[src/rtl/gb80_mem_controller_pkg.sv]
// Shared definitions for the gb80 memory controller: region tags,
// address-map boundaries, FSM states and access classes.
package gb80_mem_controller_pkg;

  localparam logic [2:0] REG_ROM    = 3'd0;
  localparam logic [2:0] REG_VRAM   = 3'd1;
  localparam logic [2:0] REG_EXTRAM = 3'd2;
  localparam logic [2:0] REG_WRAM   = 3'd3;
  localparam logic [2:0] REG_OAM    = 3'd4;
  localparam logic [2:0] REG_IO     = 3'd5;

  localparam logic [15:0] A_VRAM   = 16'h8000;
  localparam logic [15:0] A_EXTRAM = 16'hA000;
  localparam logic [15:0] A_WRAM   = 16'hC000;
  localparam logic [15:0] A_ECHO   = 16'hE000;
  localparam logic [15:0] A_OAM    = 16'hFE00;
  localparam logic [15:0] A_UNUSE  = 16'hFEA0;
  localparam logic [15:0] A_IO     = 16'hFF00;
  localparam logic [15:0] A_HRAM   = 16'hFF80;
  localparam logic [15:0] A_IE     = 16'hFFFF;
  localparam logic [15:0] ECHO_OFS = 16'h2000;

  typedef enum logic [1:0] {
    ST_IDLE,
    ST_EXT,
    ST_DONE
  } state_t;

  typedef enum logic [1:0] {
    K_EXT,
    K_HRAM,
    K_IE,
    K_NONE
  } kind_t;

endpackage

[src/rtl/gb80_mem_controller_hram.sv]
// High RAM (FF80-FFFE): 127x8, synchronous write, registered read.
// Ports: clk, we/re enables, 7-bit index, wdata in, rdata out.
module gb80_mem_controller_hram (
  input  logic       clk,
  input  logic       we,
  input  logic       re,
  input  logic [6:0] idx,
  input  logic [7:0] wdata,
  output logic [7:0] rdata
);

  logic [7:0] mem [0:126];

  // Index 7F maps to IE, never to this array.
  always_ff @(posedge clk) begin
    if (we && idx != 7'h7F)
      mem[idx] <= wdata;
    if (re)
      rdata <= (idx == 7'h7F) ? 8'h00 : mem[idx];
  end

endmodule

[src/rtl/gb80_mem_controller.sv]
// CPU-to-memory-map bus controller: decodes the 16-bit map, runs the
// external bus with WAIT_CYCLES wait states, serves HRAM and IE
// internally. Ports: i_cpu_* request side, o_cpu_ready/done/rdata,
// o_mem_* external bus with region tag, i_mem_rdata, o_ie.
// Build option: GB80_ECHO_RAM_EN maps E000-FDFF onto WRAM.
module gb80_mem_controller
  import gb80_mem_controller_pkg::*;
#(
  parameter int         WAIT_CYCLES   = 1,
  parameter logic [7:0] UNMAPPED_DATA = 8'hFF
) (
  input  logic        i_clk,
  input  logic        i_reset,
  input  logic        i_cpu_req,
  input  logic        i_cpu_we,
  input  logic [15:0] i_cpu_addr,
  input  logic [7:0]  i_cpu_wdata,
  output logic        o_cpu_ready,
  output logic        o_cpu_done,
  output logic [7:0]  o_cpu_rdata,
  output logic [15:0] o_mem_addr,
  output logic [7:0]  o_mem_wdata,
  output logic        o_mem_re,
  output logic        o_mem_we,
  output logic [2:0]  o_mem_region,
  input  logic [7:0]  i_mem_rdata,
  output logic [7:0]  o_ie
);

  state_t      state, state_n;
  kind_t       dec_kind, kind_q;
  logic [2:0]  dec_region;
  logic [15:0] dec_addr;
  logic [3:0]  cnt;
  logic        we_q;
  logic [7:0]  rdata_q;
  logic [7:0]  hram_rdata;
  logic        accept;
  logic        hram_rd_done;

  always_comb begin
    dec_kind   = K_NONE;
    dec_region = REG_ROM;
    dec_addr   = i_cpu_addr;
    if (i_cpu_addr < A_VRAM) begin
      dec_kind = K_EXT;
    end else if (i_cpu_addr < A_EXTRAM) begin
      dec_kind   = K_EXT;
      dec_region = REG_VRAM;
    end else if (i_cpu_addr < A_WRAM) begin
      dec_kind   = K_EXT;
      dec_region = REG_EXTRAM;
    end else if (i_cpu_addr < A_ECHO) begin
      dec_kind   = K_EXT;
      dec_region = REG_WRAM;
    end else if (i_cpu_addr < A_OAM) begin
`ifdef GB80_ECHO_RAM_EN
      dec_kind   = K_EXT;
      dec_region = REG_WRAM;
      dec_addr   = i_cpu_addr - ECHO_OFS;
`else
      dec_kind   = K_NONE;
`endif
    end else if (i_cpu_addr < A_UNUSE) begin
      dec_kind   = K_EXT;
      dec_region = REG_OAM;
    end else if (i_cpu_addr < A_IO) begin
      dec_kind = K_NONE;
    end else if (i_cpu_addr < A_HRAM) begin
      dec_kind   = K_EXT;
      dec_region = REG_IO;
    end else if (i_cpu_addr < A_IE) begin
      dec_kind = K_HRAM;
    end else begin
      dec_kind = K_IE;
    end
  end

  assign accept = i_cpu_req && (state == ST_IDLE);

  always_ff @(posedge i_clk or posedge i_reset) begin
    if (i_reset) state <= ST_IDLE;
    else         state <= state_n;
  end

  always_comb begin
    state_n     = state;
    o_cpu_ready = 1'b0;
    o_cpu_done  = 1'b0;
    o_mem_re    = 1'b0;
    o_mem_we    = 1'b0;
    unique case (state)
      ST_IDLE: begin
        o_cpu_ready = 1'b1;
        if (i_cpu_req)
          state_n = (dec_kind == K_EXT) ? ST_EXT : ST_DONE;
      end
      ST_EXT: begin
        o_mem_re = !we_q;
        o_mem_we = we_q;
        if (cnt == 4'd0) state_n = ST_DONE;
      end
      ST_DONE: begin
        o_cpu_done = 1'b1;
        state_n    = ST_IDLE;
      end
      default: state_n = ST_IDLE;
    endcase
  end

  assign hram_rd_done = (state == ST_DONE) && (kind_q == K_HRAM) && !we_q;

  always_ff @(posedge i_clk or posedge i_reset) begin
    if (i_reset) begin
      o_mem_addr   <= 16'h0000;
      o_mem_wdata  <= 8'h00;
      o_mem_region <= 3'd0;
      we_q         <= 1'b0;
      kind_q       <= K_NONE;
      cnt          <= 4'd0;
      rdata_q      <= 8'h00;
      o_ie         <= 8'h00;
    end else begin
      if (accept) begin
        o_mem_addr   <= dec_addr;
        o_mem_wdata  <= i_cpu_wdata;
        o_mem_region <= dec_region;
        we_q         <= i_cpu_we;
        kind_q       <= dec_kind;
        cnt          <= 4'(WAIT_CYCLES);
        if (i_cpu_we && dec_kind == K_IE)
          o_ie <= i_cpu_wdata;
        if (!i_cpu_we && dec_kind == K_IE)
          rdata_q <= o_ie;
        if (!i_cpu_we && dec_kind == K_NONE)
          rdata_q <= UNMAPPED_DATA;
      end
      if (state == ST_EXT) begin
        if (cnt == 4'd0) begin
          if (!we_q) rdata_q <= i_mem_rdata;
        end else begin
          cnt <= cnt - 4'd1;
        end
      end
      if (hram_rd_done)
        rdata_q <= hram_rdata;
    end
  end

  // HRAM read data arrives one edge after accept; show it directly in DONE.
  assign o_cpu_rdata = hram_rd_done ? hram_rdata : rdata_q;

  gb80_mem_controller_hram u_hram (
    .clk   (i_clk),
    .we    (accept && dec_kind == K_HRAM && i_cpu_we),
    .re    (accept && dec_kind == K_HRAM && !i_cpu_we),
    .idx   (i_cpu_addr[6:0]),
    .wdata (i_cpu_wdata),
    .rdata (hram_rdata)
  );

endmodule

[config.mk]
export PLATFORM = ihp-sg13g2
export DESIGN_NAME = gb80_mem_controller
export DESIGN_NICKNAME = d
export VERILOG_FILES = /design/src/rtl/gb80_mem_controller_pkg.sv /design/src/rtl/gb80_mem_controller_hram.sv /design/src/rtl/gb80_mem_controller.sv
export SDC_FILE = /design/constraint.sdc
export NUM_CORES = 1
export LEC_CHECK = 0
export BUFFER_PORTS_ARGS = -buffer_cell sg13g2_buf_4
export CAP_MARGIN = 25
export CORE_UTILIZATION = 25
export CTS_CLUSTER_DIAMETER = 50
export DETAILED_ROUTE_END_ITERATION = 16
export PLACE_DENSITY = 0.41
export SETUP_SLACK_MARGIN = 0.15
export SLEW_MARGIN = 20
export SYNTH_ARGS = -nofsm -noshare
export SYNTH_HDL_FRONTEND = slang
export SYNTH_SLANG_ARGS = --single-unit
[constraint.sdc]
create_clock -name i_clk -period 1.7 [get_ports i_clk]
set_input_delay 0.085 -clock i_clk [delete_from_list [all_inputs] [get_ports i_clk]]
set_output_delay 0.085 -clock i_clk [all_outputs]
set_load 0.1 [all_outputs]
-- After elaboration in Yosys (flattened, before gate mapping)
Memory sizes are Yosys's and may differ from the RTL's. A register that Yosys moved wholly into a read port is not among the register bits.
Index checks and enable logic that the tools add are counted.
- register bits: 52
- bits in latches: 0
- bits in writable memories: 1016
- memory bits (read-only): 0
- input port bits: 36
- output and inout bits: 47
- word-level logic and storage cells: 85
- memories: 1
- add/sub/neg operators: 1
- multiply operators: 0
- divide/modulo/power cells: 0
- order comparisons: 9
- equal/unequal tests: 10
- shift operators: 0
- mux-type cells: 38
- bitwise gates (word level): 0
- reductions and logical operators: 17
- memories (name ; depth ; width ; rd ports ; clocked after memory_dff ; write ports ; line ; text):
    u_hram.mem ; 127 ; 8 ; 1 ; 1 ; 1 ; gb80_mem_controller_hram.sv:12 ; logic [7:0] mem [0:126];
- operators by type and width (operator ; count):
    16-bit less-than comparator (second input constant) ; 9
    8-bit two-way mux ; 8
    2-bit two-way mux ; 12
    3-bit two-way mux ; 8
    4-bit two-way mux ; 3
    1-bit logical AND ; 10
    7-bit == test (second input constant) ; 1
    7-bit != test (second input constant) ; 1
    2-bit by 1-bit == test with 1-bit output (second input constant) ; 3
    2-bit == test (second input constant) ; 3
    1-bit two-way mux ; 6
    2-bit zero test ; 2
    4-bit zero test ; 1
    2-bit != test (second input constant) ; 2
    2-bit case mux with 2 select lines ; 1
    2-bit AND reduction ; 2
    4-bit by 1-bit subtractor with 4-bit output (second input constant) ; 1
    1-bit zero test ; 2

-- Logic depth before layout (Yosys ltp)
Gate-level depths: netlist (run 1).
- word-level depth: 19
- mapped depth: 14
- gate-level depth less buffers: 7

-- By module
A second synthesis (run 1) with hierarchy kept.
- cells, all modules: 3885
- area total of the unflattened synthesis: 93882.0 µm²
- by module, submodules not included (module ; times used ; cells each ; area each (µm²) ; sequential area each (µm²)):
    gb80_mem_controller_hram ; 1 ; 3637 ; 89191.9 ; 50164.5
    gb80_mem_controller ; 1 ; 248 ; 4690.1 ; 2547.4

-- Worst setup path after synthesis (run 1)
Ideal clock, no wire load.
- path kind: reg2out
- start: register state[0]
- end: output port o_cpu_rdata[0]
- arrival: 1.942 ns
- required time: 1.615 ns
- path slack: -0.327 ns
- cell stages (with the launch flop): 7
- path buffers: 3
- cells stage by stage: dfrbpq_1 buf_4 nor2b_1 and3_1 buf_1 buf_1 o21ai_1
- word-level cells in the longest chain between the ends: 4
- ends and longest elaborated chain (item ; line ; text):
    start, declared ; gb80_mem_controller.sv:30 ; state_t state, state_n;
    start signal, assigned ; gb80_mem_controller.sv:83 ; else state <= state_n;
    2-bit == test ; gb80_mem_controller.sv:111 ; assign hram_rd_done = (state == ST_DONE) && (kind_q == K_HRAM) && !we_q;
    1-bit logical AND (2 in series) ; gb80_mem_controller.sv:111 ;
    8-bit two-way mux ; gb80_mem_controller.sv:151 ; assign o_cpu_rdata = hram_rd_done ? hram_rdata : rdata_q;
    end, declared ; gb80_mem_controller.sv:20 ; output logic [7:0] o_cpu_rdata,
Every way passes these cells.

-- Worst setup path after layout (run 1)
- start: input port i_cpu_addr[12]
- end: register u_hram.rdata[3], read port of u_hram.mem
- word-level cells in the longest chain between the ends: 13
- elaborated cells on any way between the ends: 21
- those cells by class: order compare (9); eq/ne (1); mux (9); reduce/logical (2)
- ends and longest elaborated chain (item ; line ; text):
    start, declared ; gb80_mem_controller.sv:16 ; input logic [15:0] i_cpu_addr,
    16-bit less-than comparator ; gb80_mem_controller.sv:72 ; end else if (i_cpu_addr < A_IE) begin
    2-bit two-way mux ; gb80_mem_controller.sv:72 ;
    2-bit two-way mux ; gb80_mem_controller.sv:69 ; end else if (i_cpu_addr < A_HRAM) begin
    2-bit two-way mux ; gb80_mem_controller.sv:67 ; end else if (i_cpu_addr < A_IO) begin
    2-bit two-way mux ; gb80_mem_controller.sv:64 ; end else if (i_cpu_addr < A_UNUSE) begin
    2-bit two-way mux ; gb80_mem_controller.sv:56 ; end else if (i_cpu_addr < A_OAM) begin
    2-bit two-way mux ; gb80_mem_controller.sv:53 ; end else if (i_cpu_addr < A_ECHO) begin
    2-bit two-way mux ; gb80_mem_controller.sv:50 ; end else if (i_cpu_addr < A_WRAM) begin
    2-bit two-way mux ; gb80_mem_controller.sv:47 ; end else if (i_cpu_addr < A_EXTRAM) begin
    2-bit two-way mux (*) ; gb80_mem_controller.sv:45 ; if (i_cpu_addr < A_VRAM) begin
    2-bit by 1-bit == test with 1-bit output (*) ; gb80_mem_controller.sv:156 ; .re (accept && dec_kind == K_HRAM && !i_cpu_we),
    1-bit logical AND (*) (2 in series) ; gb80_mem_controller.sv:156 ;
    end, declared ; gb80_mem_controller_hram.sv:9 ; output logic [7:0] rdata
Mark *: on every way between the ends. The rest lies on a longest branch, timed or not.
A chain may end at the register's enable or synchronous reset.

==> results of run 1 <==
layer usage:
| layer | track usage (%) | vias up |
|---|---|---|
| Metal5 | 0 | - |
| Metal3 | 14.0 | 409 |
| Metal1 | - | 18177 |
| Metal2 | 18.5 | 16983 |
| Metal4 | 0.0184 | 0 |
worst paths after layout:
| kind | depth (start not counted) | endpoint | slack (ns) |
|---|---|---|---|
| min reg2reg | 2 | o_mem_addr[0] | 0.28 |
| max reg2reg | 10 | u_hram.rdata[3] | 0.07 |
| min in group asynchronous | 3 | o_mem_addr[13] | 0.28 |
| min | 7 | u_hram.rdata[5] | 0.13 |
| max in group asynchronous | 5 | o_mem_addr[2] | 0.91 |
| max | 13 | u_hram.rdata[3] | -0.06 |
flip-flops by register name, summed over array words and instances (netlist names):
| name | count |
|---|---|
| cnt | 4 |
| kind_q | 2 |
| o_ie | 8 |
| o_mem_addr | 16 |
| o_mem_region | 3 |
| o_mem_wdata | 8 |
| rdata_q | 8 |
| state | 2 |
| u_hram.mem | 1016 |
| u_hram.rdata | 8 |
| we_q | 1 |
cell usage in the layout (no fill, tap or decap), types with 19 or more instances in the layout:
cell / count
sg13g2_nand2b_1: 40
sg13g2_buf_1: 395
sg13g2_buf_4: 199
sg13g2_nand3_1: 40
sg13g2_dfrbpq_1: 1069
sg13g2_inv_1: 54
sg13g2_buf_2: 194
sg13g2_nand2_2: 130
sg13g2_tiehi: 1024
sg13g2_inv_2: 46
sg13g2_a21oi_1: 81
sg13g2_buf_8: 320
sg13g2_buf_16: 336
sg13g2_nand2_1: 79
sg13g2_a22oi_1: 180
sg13g2_dlygate4sd3_1: 38
sg13g2_o21ai_1: 139
sg13g2_nor3_1: 19
sg13g2_inv_4: 33
sg13g2_mux4_1: 75
sg13g2_nor2_1: 84
sg13g2_mux2_1: 1219
sg13g2_a221oi_1: 102
power groups by stage:
stage | combinational, mW | clock, mW | sequential [mW]
after floorplan | 2.22 | 0 | 36.3
final | 5.21 | 38.4 | 35.1
after global routing | 5.57 | 39.8 | 35.1
after CTS | 5.24 | 38.6 | 35.1
after detailed placement | 5.04 | 0 | 35.4
after global placement | 5.05 | 0 | 35.4
worst max-delay path, delay by kind of cell:
kind                   cells  cell delay (ns)
AOI/OAI and AO/OA          1             0.05
buffers and inverters      7             1.05
and+or+nand+nor            5             0.88
cell families (layout without fill, tap and decap cells):
family	after synthesis	after routing
other	1	1024
AO/OA/AOI/OAI	518	518
AND/OR/NAND/NOR	496	496
buffers and inverters	498	1617
XOR/XNOR	1	1
flip-flops	1076	1076
multiplexers	1294	1294
timing repair:
action                                  4_1_cts  5_1_grt
endpoints found under the setup margin      912     1058
setup buffers                                33       17
hold buffers                                 40        0
gates resized for setup                     120      102
endpoints found under the hold margin       166        0
cloned                                        0        0
pin swaps                                    13       15
layout make-up:
cell class / count / area [sq um] / area share, %
Multi-Input combinational cell: 2309 / 35300 / 27.7
Tie cell: 1024 / 7430 / 5.83
Timing Repair Buffer: 1153 / 16600 / 13.0
Sequential cell: 1076 / 52700 / 41.4
Inverter: 22 / 122 / 0.0954
Clock buffer: 331 / 14300 / 11.3
Clock inverter: 111 / 865 / 0.679
==> impl_metrics.yaml, run 1 <==
run_status:
  run_status: "finished with violations"
  violations: "fanout limit, setup timing"
detailed_routing:
  highest-signal-layer: "Metal4"
  wirelength_metal2_um: 137000
  detailroute.wirelength.metal3_um: 127000
  via_per_inst: 5.90
  drt-total-wl_um: 267000
  routed_wire_length_per_instance_um: 44.4
  dr.pass1.iters: 5
  vias: 35569
  wl_metal4_um: 3620
  detail_route.drc_violations: 0
  drt_antenna_net_count: 0
  drt-initial-drc-count: 1689
finish:
  finish.utilization_pct: 34.2
  area_growth_syn_to_layout_pct: 35.6
  final_layout_size_suffix_gt1_share_pct: 21.4
  diode_count: 0
  finish.net_count: 5887
  finalInstanceArea_sq_mm: 0.127
  fillers: 23196
  final_cells: 6026
timing:
  hold_violations: 0
  tns_ns: -0.0564
  final.setup_skew_ns: 0.0129
  post-route-period-util_pct: 103
  timing.final.crit_period_ns: 1.76
  fin_ws_ns: -0.0564
  fmax_mhz: 569
  rsz0062_at_grt: "true"
  hold_ws_ns: 0.126
  setup_viol_count_final: 1
  worst-slew-pin-transition_ns: 0.440
  fanout_violations: 1
  final_max_slew_viol_count: 0
  max_slew_margin_pct: 82.5
floorplan:
  die_h_um: 648
  taps: 0
  initial_utilization_pct: 25.2
  fp.dieW_um: 648
  num_ports: 83
  placeableCoreArea_sq_mm: 0.373
  floorplan.die_area_sq_mm: 0.420
  floorplan.rows: 161
yosys:
  synth.avg_cell_area_sq_um: 24.2
  synth_top_area_share_pct: 56.1
  ys_top_cells_by_count: "sg13g2_mux2_1 (1219), sg13g2_dfrbpq_1 (1076), sg13g2_a22oi_1 (180)"
  synth.yosys.seq_area_share_pct: 56.1
  count_of_mapped_cells_out_of_synthesis: 3884
  yosys-top-cells-area: "sg13g2_dfrbpq_1 (56%), sg13g2_mux2_1 (24%), sg13g2_mux4_1 (3.0%), sg13g2_buf_4 (2.4%), sg13g2_a22oi_1 (2.1%)"
  synthMuxAreaShare_pct: 26.6
  synthesis.yosys.warnings: 1
  yosys.area_share.xor_xnor_pct: 0.0154
  mappedNetlistArea_sq_mm: 0.0940
  synthSimpleGateAreaFrac_pct: 4.70
  synth_top_area_cell: "sg13g2_dfrbpq_1"
  synth_compound_gate_area_share_pct: 5.99
  synth_cell_type_count: 36
  synth_seq_cells: 1076
  yosys.cell_count.top_type: "sg13g2_mux2_1"
  synth_comb_area_leader: "multiplexers"
  synth_top_flop_cell: "sg13g2_dfrbpq_1"
global_routing:
  first_global_vias: 39036
  groute.usage.overall_pct: 8.06
  global_route.overflow_total: 0
  grt_pass1_wl_um: 368000
  grt_start_max_net_pins: 17
  initial_antenna_violation_count: 2
placed_design:
  final_weighted_congestion_in_routability_driven_placement: 0.475
  hpwl_reported_at_the_end_of_detailed_placement_um: 204000
  placed_area_sq_mm: 0.109
  port_buffers: 82
  placement.setup.worst_slack_ns: -0.413
  dp_cells: 5494
clocking:
  cts_tree: "done"
  cts_max_path_buffers: 4
  clockRootBuffer: "sg13g2_buf_16"
  cts_num_sinks: 1076
  clk_pin_slew_worst_paths_ns: 0.02
  clk-insertion-delay-late_ns: 0.45
  cts_buffers: 265
  cts.htree.levels: 5
worst_setup_path:
  crit_type: "primary input to register"
  crit_path_end_kind: "register"
  crit_required_ns: 2.02
  critical_register_to_register_path_startpoint: "u_hram.mem[15][3]"
  critPathArrivalTime_ns: 2.08
  worst_path_max_stage_delay_ns: 0.38
  largest_fanout_of_any_net_on_the_critical_path: 5
  worst_setup_path_startpoint: "i_cpu_addr[12]"
  crit_path_cell_trace: "buf_4, dlygate4sd3_1, and4_1, buf_1, nand4_1, nor4_2, buf_8, buf_8, nand4_1, buf_4, nor4_2, buf_2, a21oi_2"
  cp_slowest_cell: "sg13g2_dlygate4sd3_1"
  cp-start-kind: "primary input"
flow_run:
  timing.max_cap.violations: 0
pwr:
  ir_drop_uv: 10300
  power.switching_mw: 14.7
  pwr_density_cell_mw_per_mm2: 618
  p_leak_nw: 16400
  internal_power_mw: 64.0
  power.share.clock_pct: 48.8
  net_sw_share_pct: 18.7
  seq_power_share_pct: 44.6
  combinationalPowerShare_pct: 6.6
  power_mw: 78.7
min_path:
  holdCritPathClass: "primary input to register"
  holdCritStartpoint: "i_cpu_addr[8]"
No activity file was read; power rests on OpenSTA's default activity.
==> run 2, diff against run 1 <==
--- a/config.mk
+++ b/config.mk
@@ -10,7 +10,7 @@
 export CORE_UTILIZATION = 25
 export CTS_CLUSTER_DIAMETER = 50
 export DETAILED_ROUTE_END_ITERATION = 16
-export PLACE_DENSITY = 0.41
+export PLACE_DENSITY = 0.38
 export SETUP_SLACK_MARGIN = 0.15
 export SLEW_MARGIN = 20
 export SYNTH_ARGS = -nofsm -noshare
==> impl_metrics.yaml, run 2 (same netlist as run 1, synthesis figures left out) <==
worst_setup_path:
  crit_path_cell_trace: "buf_4, buf_4, buf_8, buf_4, buf_2, buf_1, mux2_1, a22oi_1, o21ai_1, nor4_1, and4_1, a21oi_1"
  worst_path_max_stage_delay_ns: 0.27
  critPathArrivalTime_ns: 2.00
  crit_path_end_kind: "register"
  cp-start-kind: "primary input"
  r2r_slack_ns: 0.10
  crit_type: "primary input to register"
  largest_fanout_of_any_net_on_the_critical_path: 8
  cp.buffers_inverters: 6
  critical_path.most_common_cell: "sg13g2_buf_4"
  crit_required_ns: 2.03
  cp_slowest_cell: "sg13g2_and4_1"
  critPathTopFamily: "buffers and inverters"
finish:
  final_cells: 6117
  layout_top_registers: "u_hram.mem: 1016 flops, o_mem_addr: 16 flops"
  max_flop_register: "u_hram.mem"
  fillers: 23044
  finalInstanceArea_sq_mm: 0.130
  most-common-layout-cells: "sg13g2_mux2_1 (1218), sg13g2_dfrbpq_1 (1071), sg13g2_tiehi (1024)"
  diode_count: 0
  largest_register_ffs: 1016
  final_layout_size_suffix_gt1_share_pct: 21.9
  finish.net_count: 5986
  layout.cells.most_common: "sg13g2_mux2_1"
  area_growth_syn_to_layout_pct: 38.3
min_path:
  holdCritPathClass: "primary input to register"
global_routing:
  grt_pass1_wl_um: 374000
  first_global_vias: 39199
  grt_start_max_net_pins: 17
  global_route.overflow_total: 0
  initial_antenna_violation_count: 4
  groute.usage.overall_pct: 8.27
floorplan:
  floorplan.rows: 161
  fp.dieW_um: 648
  taps: 0
  placeableCoreArea_sq_mm: 0.373
  die_h_um: 648
  num_ports: 83
  initial_utilization_pct: 25.2
  floorplan.die_area_sq_mm: 0.420
flow_run:
  timing.max_cap.violations: 0
detailed_routing:
  dr.pass1.iters: 4
  via_per_inst: 5.80
  wirelength_metal2_um: 138000
  drt_antenna_net_count: 0
  detailroute.wirelength.metal3_um: 134000
  highest-signal-layer: "Metal5"
  wl_metal4_um: 2730
  routed_wire_length_per_instance_um: 44.9
  drt-initial-drc-count: 1557
  vias: 35503
  drt-total-wl_um: 275000
  detail_route.drc_violations: 0
timing:
  hold_violations: 0
  setup_viol_count_final: 0
  post-route-period-util_pct: 98.6
  fanout_violations: 1
  max_slew_margin_pct: 80.5
  fmax_mhz: 597
  worst-slew-pin-transition_ns: 0.488
  final.setup_skew_ns: 0.0186
  final_max_slew_viol_count: 0
  timing.final.crit_period_ns: 1.68
  rsz0062_at_grt: "true"
pwr:
  pwr_density_cell_mw_per_mm2: 642
  p_leak_nw: 16300
  ir_drop_uv: 22400
clocking:
  clk_pin_slew_worst_paths_ns: 0.02
  cts_tree: "done"
  clockRootBuffer: "sg13g2_buf_16"
  cts_buffers: 323
  cts_num_sinks: 1076
  cts.htree.levels: 6
  cts_max_path_buffers: 4
  clk-insertion-delay-late_ns: 0.46
placed_design:
  port_buffers: 82
  dp_cells: 5535
  final_weighted_congestion_in_routability_driven_placement: 0.470
  placed_area_sq_mm: 0.110
  hpwl_reported_at_the_end_of_detailed_placement_um: 208000
run_status:
  violations: "fanout limit"
  run_status: "finished with violations"
==> run 2: worst register-to-register path: stages (launching register included) <==
cell	delay, ns
sg13g2_dfrbpq_2	0.18
sg13g2_nor2_2	0.09
sg13g2_nand3_1	0.13
sg13g2_nor2_2	0.08
sg13g2_nand2_2	0.09
sg13g2_buf_16	0.10
sg13g2_nor2b_2	0.16
sg13g2_buf_8	0.13
sg13g2_buf_16	0.07
sg13g2_nand2_2	0.11
sg13g2_buf_2	0.12
sg13g2_buf_8	0.08
sg13g2_mux2_1	0.13
==> run 2: metal layers <==
metal / track usage, % / vias to the layer above
Metal5: 0 / -
Metal4: 0.0484 / 2
Metal3: 14.8 / 337
Metal2: 18.5 / 16769
Metal1: - / 18395
==> run 2: what timing repair did <==
item                                    in CTS  in global routing
pin swaps                                   16                 24
gates resized for setup                     58                177
hold buffers                                34                  1
endpoints found under the hold margin      138                  1
endpoints found under the setup margin     672                758
setup buffers                               25                 31
==> run 2: power by group <==
part / switching, mW / internal [mW]
registers: 0.173 / 34.9
logic: 3.47 / 1.94
clock network: 11.9 / 31.0
total: 15.5 / 67.9
==> run 2: worst paths after layout <==
path                            cells past startpoint             from                 to
min in group asynchronous                           3          i_reset     o_mem_addr[13]
max in group asynchronous                           5          i_reset      o_mem_addr[0]
worst min register to register                      2  o_mem_region[0]    o_mem_region[0]
worst min-delay path                                3    i_cpu_addr[9]      o_mem_addr[9]
worst max register to register                     12         state[0]  u_hram.mem[83][3]
worst max-delay path                               12    i_cpu_addr[2]    u_hram.rdata[6]
==> run 2: final cells by class <==
cell class              instances  area (sq um)  share of cell area, %
repair buffers               1194         17200                   13.2
clock buffers                 377         16300                   12.6
tie cells                    1024          7430                   5.72
inverters                      22           122                 0.0935
multi-input cells            2309         35400                   27.2
flip-flops and latches       1076         52700                   40.6
clock inverters               115           815                  0.627
==> run 2: through the flow <==
stage	hold WS (ns)	worst slack [ns]	power (mW)	setup TNS [ns]	util [%]
6_report	0.216	0.0236	83.4	0	34.9
5_1_grt	0.0610	-0.0158	85.4	-0.0158	34.9
4_1_cts	0.0289	0.0615	83.6	0	34.4
3_5_place_dp	0.285	-0.534	40.5	-84.40	29.5
3_3_place_gp	0.279	-0.470	40.5	-54.48	29.5
2_1_floorplan	0.215	-0.0156	38.5	-1.21	-
==> run 3, diff against run 2 <==
--- a/config.mk
+++ b/config.mk
@@ -10,7 +10,7 @@
 export CORE_UTILIZATION = 25
 export CTS_CLUSTER_DIAMETER = 50
 export DETAILED_ROUTE_END_ITERATION = 16
-export PLACE_DENSITY = 0.38
+export PLACE_DENSITY_LB_ADDON = 0.05
 export SETUP_SLACK_MARGIN = 0.15
 export SLEW_MARGIN = 20
 export SYNTH_ARGS = -nofsm -noshare
==> impl_metrics.yaml, run 3 (same netlist as run 1, synthesis figures left out) <==
worst_setup_path:
  crit_path_end_kind: "register"
  crit_type: "primary input to register"
  crit_required_ns: 2.04
  cp-start-kind: "primary input"
  critPathArrivalTime_ns: 2.07
  largest_fanout_of_any_net_on_the_critical_path: 3
finish:
  finalInstanceArea_sq_mm: 0.132
  layout.cells.most_common: "sg13g2_mux2_1"
  max_flop_register: "u_hram.mem"
  most-common-layout-cells: "sg13g2_mux2_1 (1215), sg13g2_dfrbpq_1 (1068), sg13g2_tiehi (1024)"
  largest_register_ffs: 1016
  area_growth_syn_to_layout_pct: 40.7
  fillers: 23105
  final_layout_size_suffix_gt1_share_pct: 22.8
  finish.net_count: 6027
  layout_top_registers: "u_hram.mem: 1016 flops, o_mem_addr: 16 flops"
  finish.utilization_pct: 35.5
floorplan:
  num_ports: 83
  die_h_um: 648
  placeableCoreArea_sq_mm: 0.373
  floorplan.die_area_sq_mm: 0.420
  floorplan.rows: 161
  fp.dieW_um: 648
  initial_utilization_pct: 25.2
  taps: 0
timing:
  fmax_mhz: 578
  fanout_violations: 3
  setup_viol_count_final: 5
  post-route-period-util_pct: 102
  final_max_slew_viol_count: 0
  max_slew_margin_pct: 84.2
  fin_ws_ns: -0.0311
  final.setup_skew_ns: 0.0221
  rsz0062_at_grt: "true"
  worst-slew-pin-transition_ns: 0.396
  hold_violations: 0
  timing.final.crit_period_ns: 1.73
  hold_ws_ns: 0.228
global_routing:
  groute.usage.overall_pct: 8.74
  first_global_vias: 39657
  global_route.overflow_total: 0
  grt_pass1_wl_um: 392000
  initial_antenna_violation_count: 4
  grt_start_max_net_pins: 17
placed_design:
  port_buffers: 82
  final_weighted_congestion_in_routability_driven_placement: 0.469
  placement.setup.worst_slack_ns: -0.623
  placed_area_sq_mm: 0.110
  hpwl_reported_at_the_end_of_detailed_placement_um: 218000
clocking:
  clockRootBuffer: "sg13g2_buf_16"
  cts_num_sinks: 1076
  cts_buffers: 345
  clk_pin_slew_worst_paths_ns: 0.02
  clk-insertion-delay-late_ns: 0.47
  cts_max_path_buffers: 4
  cts_tree: "done"
  cts.htree.levels: 6
pwr:
  seq_power_share_pct: 40.4
  net_sw_share_pct: 18.8
  power.share.clock_pct: 53.4
  combinationalPowerShare_pct: 6.2
  pwr_density_cell_mw_per_mm2: 657
  ir_drop_uv: 10100
  power.switching_mw: 16.3
  internal_power_mw: 70.5
  p_leak_nw: 16200
  power_mw: 86.9
run_status:
  violations: "fanout limit, setup timing"
  run_status: "finished with violations"
detailed_routing:
  drt-total-wl_um: 289000
  drt-initial-drc-count: 1441
  routed_wire_length_per_instance_um: 46.6
  detail_route.drc_violations: 0
  dr.pass1.iters: 5
  vias: 35578
  via_per_inst: 5.74
  drt_antenna_net_count: 0
flow_run:
  timing.max_cap.violations: 0
min_path:
  holdCritPathClass: "primary input to register"
run 3: area by class of cell:
class                           count  area (sq um)  share of cell area (%)
Tie cell                         1024          7430                    5.62
Sequential cell                  1076         52700                    39.9
Inverter                           22           122                  0.0919
Clock buffer                      409         17800                    13.4
Antenna cell                        5          27.2                  0.0206
Multi-Input combinational cell   2309         35400                    26.8
Timing Repair Buffer             1213         17700                    13.4
Clock inverter                    142          1010                   0.762
run 3: timing repair:
| action | CTS | global route |
|---|---|---|
| pin swaps | 26 | 31 |
| hold buffers | 34 | 0 |
| gates resized for setup | 155 | 78 |
| hold endpoints to repair | 157 | 0 |
| setup buffers | 53 | 11 |
| endpoints found under the setup margin | 949 | 1024 |
run 3: routing by layer:
| layer | global-route usage (%) | wire, um |
|---|---|---|
| Metal5 | 0 | 0 |
| Metal4 | 0.103 | 2550 |
| Metal3 | 15.5 | 140000 |
| Metal2 | 19.6 | 146000 |
run 3: worst paths after layout:
path,slack (ns),cells past startpoint,from,endpoint
max,-0.03,13,i_cpu_addr[12],u_hram.rdata[2]
min,0.23,6,i_cpu_addr[6],o_mem_region[2]
max reg2reg,0.05,16,state[1],o_ie[7]
min reg2reg,0.29,2,o_mem_region[0],o_mem_region[0]
max in group asynchronous,0.92,5,i_reset,o_mem_addr[0]
min in group asynchronous,0.33,3,i_reset,o_mem_addr[15]
run 3: worst max-delay path: stages:
cell,delay (ns)
sg13g2_buf_4,0.06
sg13g2_dlygate4sd3_1,0.37
sg13g2_and4_1,0.24
sg13g2_nand4_1,0.22
sg13g2_nor4_2,0.17
sg13g2_buf_8,0.13
sg13g2_buf_8,0.08
sg13g2_buf_16,0.07
sg13g2_o21ai_1,0.07
sg13g2_nor4_1,0.17
sg13g2_buf_2,0.13
sg13g2_and4_1,0.21
sg13g2_a21oi_2,0.06
run 3: stage by stage:
stage                     TNS [ns]  cells
after global routing        -12.53   6199
after global placement     -203.99   5545
after floorplan              -1.21   4907
after CTS                   -0.333   6184
final                      -0.0700   6200
after detailed placement   -213.13   5546
run 3: power by group through the flow:
| stage | sequential, mW | clock (mW) | combinational, mW |
|---|---|---|---|
| after floorplan | 36.3 | 0 | 2.22 |
| after global placement | 35.4 | 0 | 5.21 |
| after detailed placement | 35.4 | 0 | 5.19 |
| after CTS | 35.1 | 46.7 | 5.38 |
| after global routing | 35.1 | 48.1 | 5.73 |
| final | 35.1 | 46.4 | 5.35 |
